**config.mk**
```make
export PLATFORM = asap7
export DESIGN_NAME = mult_seq_ctrl_flat
export DESIGN_NICKNAME = d
export VERILOG_FILES = /design/src/rtl/mult_seq_ctrl_pkg.sv /design/src/rtl/mult_seq_ctrl_if.sv /design/src/rtl/mult_stage.sv /design/src/rtl/mult_seq_ctrl.sv /design/src/flat_wrapper.sv
export SDC_FILE = /design/constraint.sdc
export NUM_CORES = 2
export LEC_CHECK = 0
export ABC_AREA = 1
export BUFFER_PORTS_ARGS = -buffer_cell BUFx2_ASAP7_75t_R
export CORE_MARGIN = 1.2
export CORE_UTILIZATION = 35
export CORNER = TC
export CTS_CLUSTER_SIZE = 8
export DETAILED_ROUTE_END_ITERATION = 16
export GPL_ROUTABILITY_DRIVEN = 0
export PLACE_DENSITY = 0.51
export REMOVE_ABC_BUFFERS = 1
export SYNTH_ARGS = -nofsm -noshare
export SYNTH_HDL_FRONTEND = slang
export SYNTH_SLANG_ARGS = --single-unit
```
**constraint.sdc**
```tcl
# times in ps, capacitances in fF
create_clock -name clock -period 1440 [get_ports clock]
set_clock_uncertainty 10 [all_clocks]
set_input_delay 288 -clock clock [delete_from_list [all_inputs] [get_ports clock]]
set_output_delay 288 -clock clock [all_outputs]
set_load 5 [all_outputs]
```
**src/rtl/mult_seq_ctrl_pkg.sv**
```systemverilog
`default_nettype none
// +--------------------------------------------------------------------------+
// | Module      : mult_seq_ctrl_pkg                                          |
// | Description : Shared definitions for the multiply unit: ALU function     |
// |               codes, default widths, FSM state codes, issue packet.      |
// | Ports       : none (package)                                             |
// | Revision    : 1.0 - initial release                                      |
// +--------------------------------------------------------------------------+
package mult_seq_ctrl_pkg;

   localparam int DEF_XLEN       = 32;
   localparam int DEF_TAG_W      = 6;
   localparam int DEF_ROB_W      = 5;
   localparam int DEF_STAGE_BITS = 8;

   typedef enum logic [4:0] {
      ALU_ADD    = 5'h00,
      ALU_SUB    = 5'h01,
      ALU_SLT    = 5'h02,
      ALU_SLTU   = 5'h03,
      ALU_AND    = 5'h04,
      ALU_OR     = 5'h05,
      ALU_XOR    = 5'h06,
      ALU_SLL    = 5'h07,
      ALU_SRL    = 5'h08,
      ALU_SRA    = 5'h09,
      ALU_MUL    = 5'h0a,
      ALU_MULH   = 5'h0b,
      ALU_MULHSU = 5'h0c,
      ALU_MULHU  = 5'h0d
   } ALU_FUNC;

   typedef enum logic [1:0] {
      IDLE = 2'd0,
      BUSY = 2'd1,
      DONE = 2'd2
   } MULT_STATE;

   typedef struct packed {
      ALU_FUNC                func;
      logic [DEF_XLEN-1:0]    opa;
      logic [DEF_XLEN-1:0]    opb;
      logic [DEF_TAG_W-1:0]   tag;
      logic [DEF_ROB_W-1:0]   rob;
   } MULT_ISSUE_PACKET;

endpackage
`default_nettype wire

```
**src/rtl/mult_seq_ctrl_if.sv**
```systemverilog
`default_nettype none
// +--------------------------------------------------------------------------+
// | Module      : mult_seq_ctrl_if                                           |
// | Description : Issue / completion handshake bundle of the multiply unit.  |
// | Ports       : master = issue stage + CDB arbiter side,                   |
// |               slave  = mult_seq_ctrl side.                               |
// | Revision    : 1.0 - initial release                                      |
// +--------------------------------------------------------------------------+
interface mult_seq_ctrl_if
   import mult_seq_ctrl_pkg::*;
#(
   parameter int XLEN  = DEF_XLEN,
   parameter int TAG_W = DEF_TAG_W,
   parameter int ROB_W = DEF_ROB_W
);
   logic             issue_valid;
   logic             issue_ready;
   ALU_FUNC          issue_func;
   logic [XLEN-1:0]  issue_opa;
   logic [XLEN-1:0]  issue_opb;
   logic [TAG_W-1:0] issue_tag;
   logic [ROB_W-1:0] issue_rob;
   logic             squash;
   logic             done_valid;
   logic             done_ready;
   logic [XLEN-1:0]  done_result;
   logic [TAG_W-1:0] done_tag;
   logic [ROB_W-1:0] done_rob;
   logic             busy;

   modport master (
      output issue_valid, issue_func, issue_opa, issue_opb, issue_tag, issue_rob,
      output squash, done_ready,
      input  issue_ready, done_valid, done_result, done_tag, done_rob, busy
   );

   modport slave (
      input  issue_valid, issue_func, issue_opa, issue_opb, issue_tag, issue_rob,
      input  squash, done_ready,
      output issue_ready, done_valid, done_result, done_tag, done_rob, busy
   );
endinterface
`default_nettype wire

```
**src/rtl/mult_stage.sv**
```systemverilog
`default_nettype none
// +--------------------------------------------------------------------------+
// | Module      : mult_stage                                                 |
// | Description : One shift-add iteration: adds mcand times the low          |
// |               STAGE_BITS digit of mplier into acc, then shifts.          |
// | Ports       : i_acc/i_mcand/i_mplier in, o_*_next out (all WIDTH bits)   |
// | Revision    : 1.0 - initial release                                      |
// +--------------------------------------------------------------------------+
module mult_stage #(
   parameter int WIDTH      = 64,
   parameter int STAGE_BITS = 8
) (
   input  logic [WIDTH-1:0] i_acc,
   input  logic [WIDTH-1:0] i_mcand,
   input  logic [WIDTH-1:0] i_mplier,
   output logic [WIDTH-1:0] o_acc_next,
   output logic [WIDTH-1:0] o_mcand_next,
   output logic [WIDTH-1:0] o_mplier_next
);
   logic [WIDTH-1:0] w_digit;

   // The digit is treated as unsigned; signedness is already folded into the
   // sign-extended operands, so the product is exact modulo 2^WIDTH.
   assign w_digit       = {{(WIDTH-STAGE_BITS){1'b0}}, i_mplier[STAGE_BITS-1:0]};
   assign o_acc_next    = i_acc + (i_mcand * w_digit);
   assign o_mcand_next  = i_mcand << STAGE_BITS;
   assign o_mplier_next = i_mplier >> STAGE_BITS;
endmodule
`default_nettype wire

```
**src/rtl/mult_seq_ctrl.sv**
```systemverilog
`default_nettype none
// +--------------------------------------------------------------------------+
// | Module      : mult_seq_ctrl                                              |
// | Description : Sequencer for MUL/MULH/MULHSU/MULHU. Accepts one op, runs  |
// |               2*XLEN/STAGE_BITS shift-add iterations, then holds the     |
// |               result until the CDB arbiter takes it. Squash flushes.     |
// | Ports       : clock, reset (async, active low), bus (slave modport:      |
// |               issue_*, squash, done_*, busy)                             |
// | Revision    : 1.0 - initial release                                      |
// +--------------------------------------------------------------------------+
module mult_seq_ctrl
   import mult_seq_ctrl_pkg::*;
#(
   parameter int XLEN       = DEF_XLEN,
   parameter int STAGE_BITS = DEF_STAGE_BITS,
   parameter int TAG_W      = DEF_TAG_W,
   parameter int ROB_W      = DEF_ROB_W
) (
   input  logic            clock,
   input  logic            reset,
   mult_seq_ctrl_if.slave  bus
);
   // STAGE_BITS must divide 2*XLEN; the iteration count is derived, not set.
   localparam int c_width = 2 * XLEN;
   localparam int c_iter  = c_width / STAGE_BITS;
   localparam int c_cnt_w = (c_iter > 1) ? $clog2(c_iter) : 1;
   localparam logic [c_cnt_w-1:0] c_cnt_last = c_cnt_w'(c_iter - 1);

   localparam logic [1:0] c_st_idle = IDLE;
   localparam logic [1:0] c_st_busy = BUSY;
   localparam logic [1:0] c_st_done = DONE;

   logic [1:0]         r_state;
   logic [c_cnt_w-1:0] r_cnt;
   logic [c_width-1:0] r_acc, r_mcand, r_mplier;
   ALU_FUNC            r_func;
   logic [TAG_W-1:0]   r_tag;
   logic [ROB_W-1:0]   r_rob;
   logic [XLEN-1:0]    r_done_result;

   MULT_ISSUE_PACKET   w_issue;
   logic               w_issue_ready, w_accept;
   logic               w_opa_signed, w_opb_signed;
   logic [c_width-1:0] w_opa_ext, w_opb_ext;
   logic [c_width-1:0] w_acc_next, w_mcand_next, w_mplier_next;
   logic [XLEN-1:0]    w_result;

   always_comb begin
      w_issue.func = bus.issue_func;
      w_issue.opa  = bus.issue_opa;
      w_issue.opb  = bus.issue_opb;
      w_issue.tag  = bus.issue_tag;
      w_issue.rob  = bus.issue_rob;
   end

   // A completing op frees the unit in the same cycle it is taken, which
   // gives back-to-back issue without a bubble.
   assign w_issue_ready = ~bus.squash &
                          ((r_state == c_st_idle) |
                           ((r_state == c_st_done) & bus.done_ready));
   assign w_accept      = bus.issue_valid & w_issue_ready;

   // MUL only uses the low half, which is identical for any extension.
   assign w_opa_signed = (w_issue.func == ALU_MULH) | (w_issue.func == ALU_MULHSU);
   assign w_opb_signed = (w_issue.func == ALU_MULH);
   assign w_opa_ext    = {{XLEN{w_opa_signed & w_issue.opa[XLEN-1]}}, w_issue.opa};
   assign w_opb_ext    = {{XLEN{w_opb_signed & w_issue.opb[XLEN-1]}}, w_issue.opb};

   mult_stage #(
      .WIDTH      (c_width),
      .STAGE_BITS (STAGE_BITS)
   ) u_stage (
      .i_acc         (r_acc),
      .i_mcand       (r_mcand),
      .i_mplier      (r_mplier),
      .o_acc_next    (w_acc_next),
      .o_mcand_next  (w_mcand_next),
      .o_mplier_next (w_mplier_next)
   );

   // Half selection is made from the final accumulation so the result
   // register is loaded on the same edge the FSM enters DONE.
   always_comb begin
      w_result = '0;
      case (r_func)
         ALU_MUL:                         w_result = w_acc_next[XLEN-1:0];
         ALU_MULH, ALU_MULHSU, ALU_MULHU: w_result = w_acc_next[c_width-1:XLEN];
         default:                         w_result = '0;
      endcase
   end

   always_ff @(posedge clock or negedge reset) begin
      if (!reset) begin
         r_state       <= c_st_idle;
         r_cnt         <= '0;
         r_acc         <= '0;
         r_mcand       <= '0;
         r_mplier      <= '0;
         r_func        <= ALU_ADD;
         r_tag         <= '0;
         r_rob         <= '0;
         r_done_result <= '0;
      end else if (bus.squash) begin
         r_state <= c_st_idle;
         r_cnt   <= '0;
      end else begin
         case (r_state)
            c_st_busy: begin
               r_acc    <= w_acc_next;
               r_mcand  <= w_mcand_next;
               r_mplier <= w_mplier_next;
               r_cnt    <= r_cnt + c_cnt_w'(1);
               if (r_cnt == c_cnt_last) begin
                  r_state       <= c_st_done;
                  r_cnt         <= '0;
                  r_done_result <= w_result;
               end
            end
            c_st_done: begin
               if (bus.done_ready) r_state <= c_st_idle;
            end
            c_st_idle: ;
            default:   r_state <= c_st_idle;
         endcase
         // Accept overrides the DONE->IDLE move above.
         if (w_accept) begin
            r_state  <= c_st_busy;
            r_cnt    <= '0;
            r_acc    <= '0;
            r_mcand  <= w_opa_ext;
            r_mplier <= w_opb_ext;
            r_func   <= w_issue.func;
            r_tag    <= w_issue.tag;
            r_rob    <= w_issue.rob;
         end
      end
   end

   assign bus.issue_ready = w_issue_ready;
   assign bus.done_valid  = (r_state == c_st_done);
   assign bus.done_result = r_done_result;
   assign bus.done_tag    = r_tag;
   assign bus.done_rob    = r_rob;
   assign bus.busy        = (r_state != c_st_idle);
endmodule
`default_nettype wire

```
**src/flat_wrapper.sv**
```systemverilog
// flat-port wrapper written by rule: the top's interface ports become plain ports
module mult_seq_ctrl_flat import mult_seq_ctrl_pkg::*;
#(
   parameter int XLEN       = DEF_XLEN,
   parameter int STAGE_BITS = DEF_STAGE_BITS,
   parameter int TAG_W      = DEF_TAG_W,
   parameter int ROB_W      = DEF_ROB_W
)
  (clock, reset, bus_issue_valid, bus_issue_func, bus_issue_opa, bus_issue_opb, bus_issue_tag, bus_issue_rob, bus_squash, bus_done_ready, bus_issue_ready, bus_done_valid, bus_done_result, bus_done_tag, bus_done_rob, bus_busy);
  mult_seq_ctrl_if #(.XLEN(XLEN), .TAG_W(TAG_W), .ROB_W(ROB_W)) bus_i ();
  input  logic clock;
  input  logic reset;
  input wire logic [$bits(bus_i.issue_valid)-1:0] bus_issue_valid;
  input wire logic [$bits(bus_i.issue_func)-1:0] bus_issue_func;
  input wire logic [$bits(bus_i.issue_opa)-1:0] bus_issue_opa;
  input wire logic [$bits(bus_i.issue_opb)-1:0] bus_issue_opb;
  input wire logic [$bits(bus_i.issue_tag)-1:0] bus_issue_tag;
  input wire logic [$bits(bus_i.issue_rob)-1:0] bus_issue_rob;
  input wire logic [$bits(bus_i.squash)-1:0] bus_squash;
  input wire logic [$bits(bus_i.done_ready)-1:0] bus_done_ready;
  output wire logic [$bits(bus_i.issue_ready)-1:0] bus_issue_ready;
  output wire logic [$bits(bus_i.done_valid)-1:0] bus_done_valid;
  output wire logic [$bits(bus_i.done_result)-1:0] bus_done_result;
  output wire logic [$bits(bus_i.done_tag)-1:0] bus_done_tag;
  output wire logic [$bits(bus_i.done_rob)-1:0] bus_done_rob;
  output wire logic [$bits(bus_i.busy)-1:0] bus_busy;
  assign bus_i.issue_valid = bus_issue_valid;
  assign bus_i.issue_func = bus_issue_func;
  assign bus_i.issue_opa = bus_issue_opa;
  assign bus_i.issue_opb = bus_issue_opb;
  assign bus_i.issue_tag = bus_issue_tag;
  assign bus_i.issue_rob = bus_issue_rob;
  assign bus_i.squash = bus_squash;
  assign bus_i.done_ready = bus_done_ready;
  assign bus_issue_ready = bus_i.issue_ready;
  assign bus_done_valid = bus_i.done_valid;
  assign bus_done_result = bus_i.done_result;
  assign bus_done_tag = bus_i.done_tag;
  assign bus_done_rob = bus_i.done_rob;
  assign bus_busy = bus_i.busy;
  mult_seq_ctrl #(.XLEN(XLEN), .STAGE_BITS(STAGE_BITS), .TAG_W(TAG_W), .ROB_W(ROB_W)) u_core (.clock(clock), .reset(reset), .bus(bus_i));
endmodule
```
==> reports/results.ini <==
[floorplanning]
rows = 121
die_w_um = 35.4
core_um2 = 1080
io_pins = 131
die_area_um2 = 1260
fp.dieH_um = 35.4
start_util_pct = 35.5

[logic_synthesis]
synth_warnings = 1
synth_area_leader_cell = FAx1
avgSynthCellArea_um2 = 0.120
yosysMostFrequentCell = INVx1
synthArstFlopShare_pct = 100
yosysTopAreaCellShare_pct = 21.7
netlist_area_um2 = 382
ys_types = 36
ys_top_cells_by_area = FAx1 22%, DFFASRHQNx1 22%, INVx1 8.4%, NOR2x1 8.4%, NAND2x1 8.1%
synth_ff_type = DFFASRHQNx1
synth_common_cells = 736 x INVx1, 407 x FAx1, 368 x NOR2x1
yosysSeqAreaShare_pct = 21.5
postSynthCellCount = 3188
ys_ff_latch = 217

[clock_network]
h-tree-depth = 1
clk_latency_ps = 112
cts_tree = done
cts_buffers = 31
cts.sinks = 217
cts_setup_buffers = 0
cts-root-buf = BUFx8
cts_resized = 0
clk_pin_slew_worst_paths_ps = 11
cts_max_path_buffers = 3
cts_hold_buf = 0

[detailed_routing]
drt_first_pass_iters = 4
final_antenna_net_count = 0
routedWlPerCell_um = 2.83
viasPerCell = 7.18
wl_um = 10600
drt_iter0_drc = 606
drc_errors = 0
num_vias = 27041

[sta]
maxSlewViolCount = 0
report.final.hold_viol_count = 0
max_freq_mhz = 1000
fin_crit_sh_pct = 69.2
finalSetupTns_ps = 0
slew_headroom_pct = 19.5
setup_viol = 0
rsz0062_at_grt = no
fin_crit_ps = 996
tightest_slew_ps = 258

[grt]
grt_pass1_vias = 25655
grt_start_max_net_pins = 91
grt_usage_pct = 10.3
grt_pass1_wl_um = 16000
overflow = 0

[setup_path]
worst-endpoint-arrival_ps = 1057
r2r_setup_slack_ps = 444
cp-end-kind = register
path_max_fanout = 31
timing.rr.end = u_core.r_acc[61]
crit_required_ps = 1501
crit_path_start_kind = register
r2r-start = u_core.r_mplier[2]
rr_worst_depth = 20
path_class = register to register

[worst_hold_path]
hold_path_depth = 1
worstHoldStart = u_core.r_mplier[62]
hold_end = u_core.r_mplier[62]
hold_class = register to register

[finish]
diodes = 0
syn2layout_area_growth_pct = 8.04
fillCellCount = 5775
regArea_um2 = 82.3
multi_input_area_um2 = 258
layout.nets = 3952
drive_gt1_share_pct = 16.1

[placed_design]
hpwl_um = 8660
port_buffers = 130

[run_status]
status = complete, no violations

[flow_run]
cap_violations = 0

## per-stage QoR
| stage | instance area [um^2] | hold slack (ps) | instances | util [%] | worst slack [ps] |
|---|---|---|---|---|---|
| 6_report | 413 | 46.7 | 3764 | 38.3 | 444 |
| 5_1_grt | 413 | 49.1 | 3764 | 38.3 | 413 |
| 4_1_cts | 413 | 47.3 | 3764 | 38.3 | 463 |
| 3_5_place_dp | 403 | 47.5 | 3730 | 37.4 | 473 |
| 3_3_place_gp | 403 | 46.4 | 3730 | 37.4 | 479 |
| 2_1_floorplan | 382 | 45.1 | 3276 | - | 228 |
## worst max-delay path: stages, from the launching register on
cell and delay, ps:
DFFASRHQNx1 109, INVx2 83, BUFx3 64, NAND2x1 60, FAx1 78, FAx1 52, INVx1 22, FAx1 43
INVx1 20, FAx1 76, XOR2x2 60, AO21x1 34, AO21x1 31, NAND2x1 13, AND2x2 24, OAI21x1 13
AOI21x1 21, OAI21x1 18, NOR2x1 18, NOR2x1 22, OAI21x1 16
## cells in the final DEF (no fill, tap or decap), drive strengths merged
cell / count
AND2: 181
AND3: 51
AND5: 3
AO21: 155
AO22: 13
AO221: 62
AO32: 12
AOI21: 118
AOI211: 6
AOI22: 22
BUF: 183
CKINVDC: 1
DFFASRHQN: 217
FA: 407
INV: 743
MAJ: 1
NAND2: 354
NAND3: 2
NOR2: 368
NOR3: 6
OA21: 44
OA211: 1
OAI21: 104
OAI22: 52
OR2: 4
OR3: 8
TIEHI: 217
XNOR2: 16
XOR2: 110
## area by class of cell
cell class | instances | share of cell area [%]
inverters | 742 | 7.91
tie cells | 217 | 2.30
flip-flops and latches | 217 | 19.9
repair buffers | 151 | 2.83
clock buffers | 32 | 2.32
clock inverters | 2 | 0.131
multi-input cells | 2100 | 62.4
well taps | 303 | 2.14
## worst max-delay path by stage
stage	start	end	depth (start not counted)
floorplan	bus_squash	u_core.r_mplier[0]	5
global placement	u_core.r_mplier[0]	u_core.bus.done_result[27]	21
detailed placement	u_core.r_mplier[0]	u_core.bus.done_result[27]	21
CTS	u_core.r_mplier[0]	u_core.r_acc[61]	20
global route	u_core.r_mplier[0]	u_core.r_acc[52]	20
finish	u_core.r_mplier[2]	u_core.r_acc[61]	20
## cell families (layout without fill, tap and decap cells)
logic type	after synthesis	count (layout)	synth area share (%)
and+or+nand+nor	977	977	22.6
other	1	217	0.0114
DFF	217	217	21.5
buffers and inverters	870	927	11.0
adders and majority gates	408	408	21.8
xor gates and xnor gates	126	126	5.30
AOI/OAI and AO/OA	589	589	17.8
## state kept, by name, summed over array words and instances (netlist names)
register and cells:
u_core.r_state 2, u_core.r_acc 64, u_core.bus.done_rob 5, u_core.r_mcand 64
u_core.r_func 5, u_core.bus.done_result 32, u_core.bus.done_tag 6, u_core.r_cnt 3
u_core.r_mplier 36
## metal layers
metal | wire length [um] | vias up | global-route usage, % | part of all wire (%)
M1 | - | 9115 | - | -
M3 | 5350 | 1484 | 21.3 | 50
M2 | 4160 | 16287 | 25.0 | 39
M7 | 0 | - | 0 | 0
M5 | 243 | 0 | 1.51 | 2.3
M4 | 898 | 155 | 2.04 | 8.4
M6 | 0 | 0 | 0 | 0
Power is left out: the tool's default activity adds up to more than one toggle a clock period on the data nets, which glitch-free logic cannot reach.
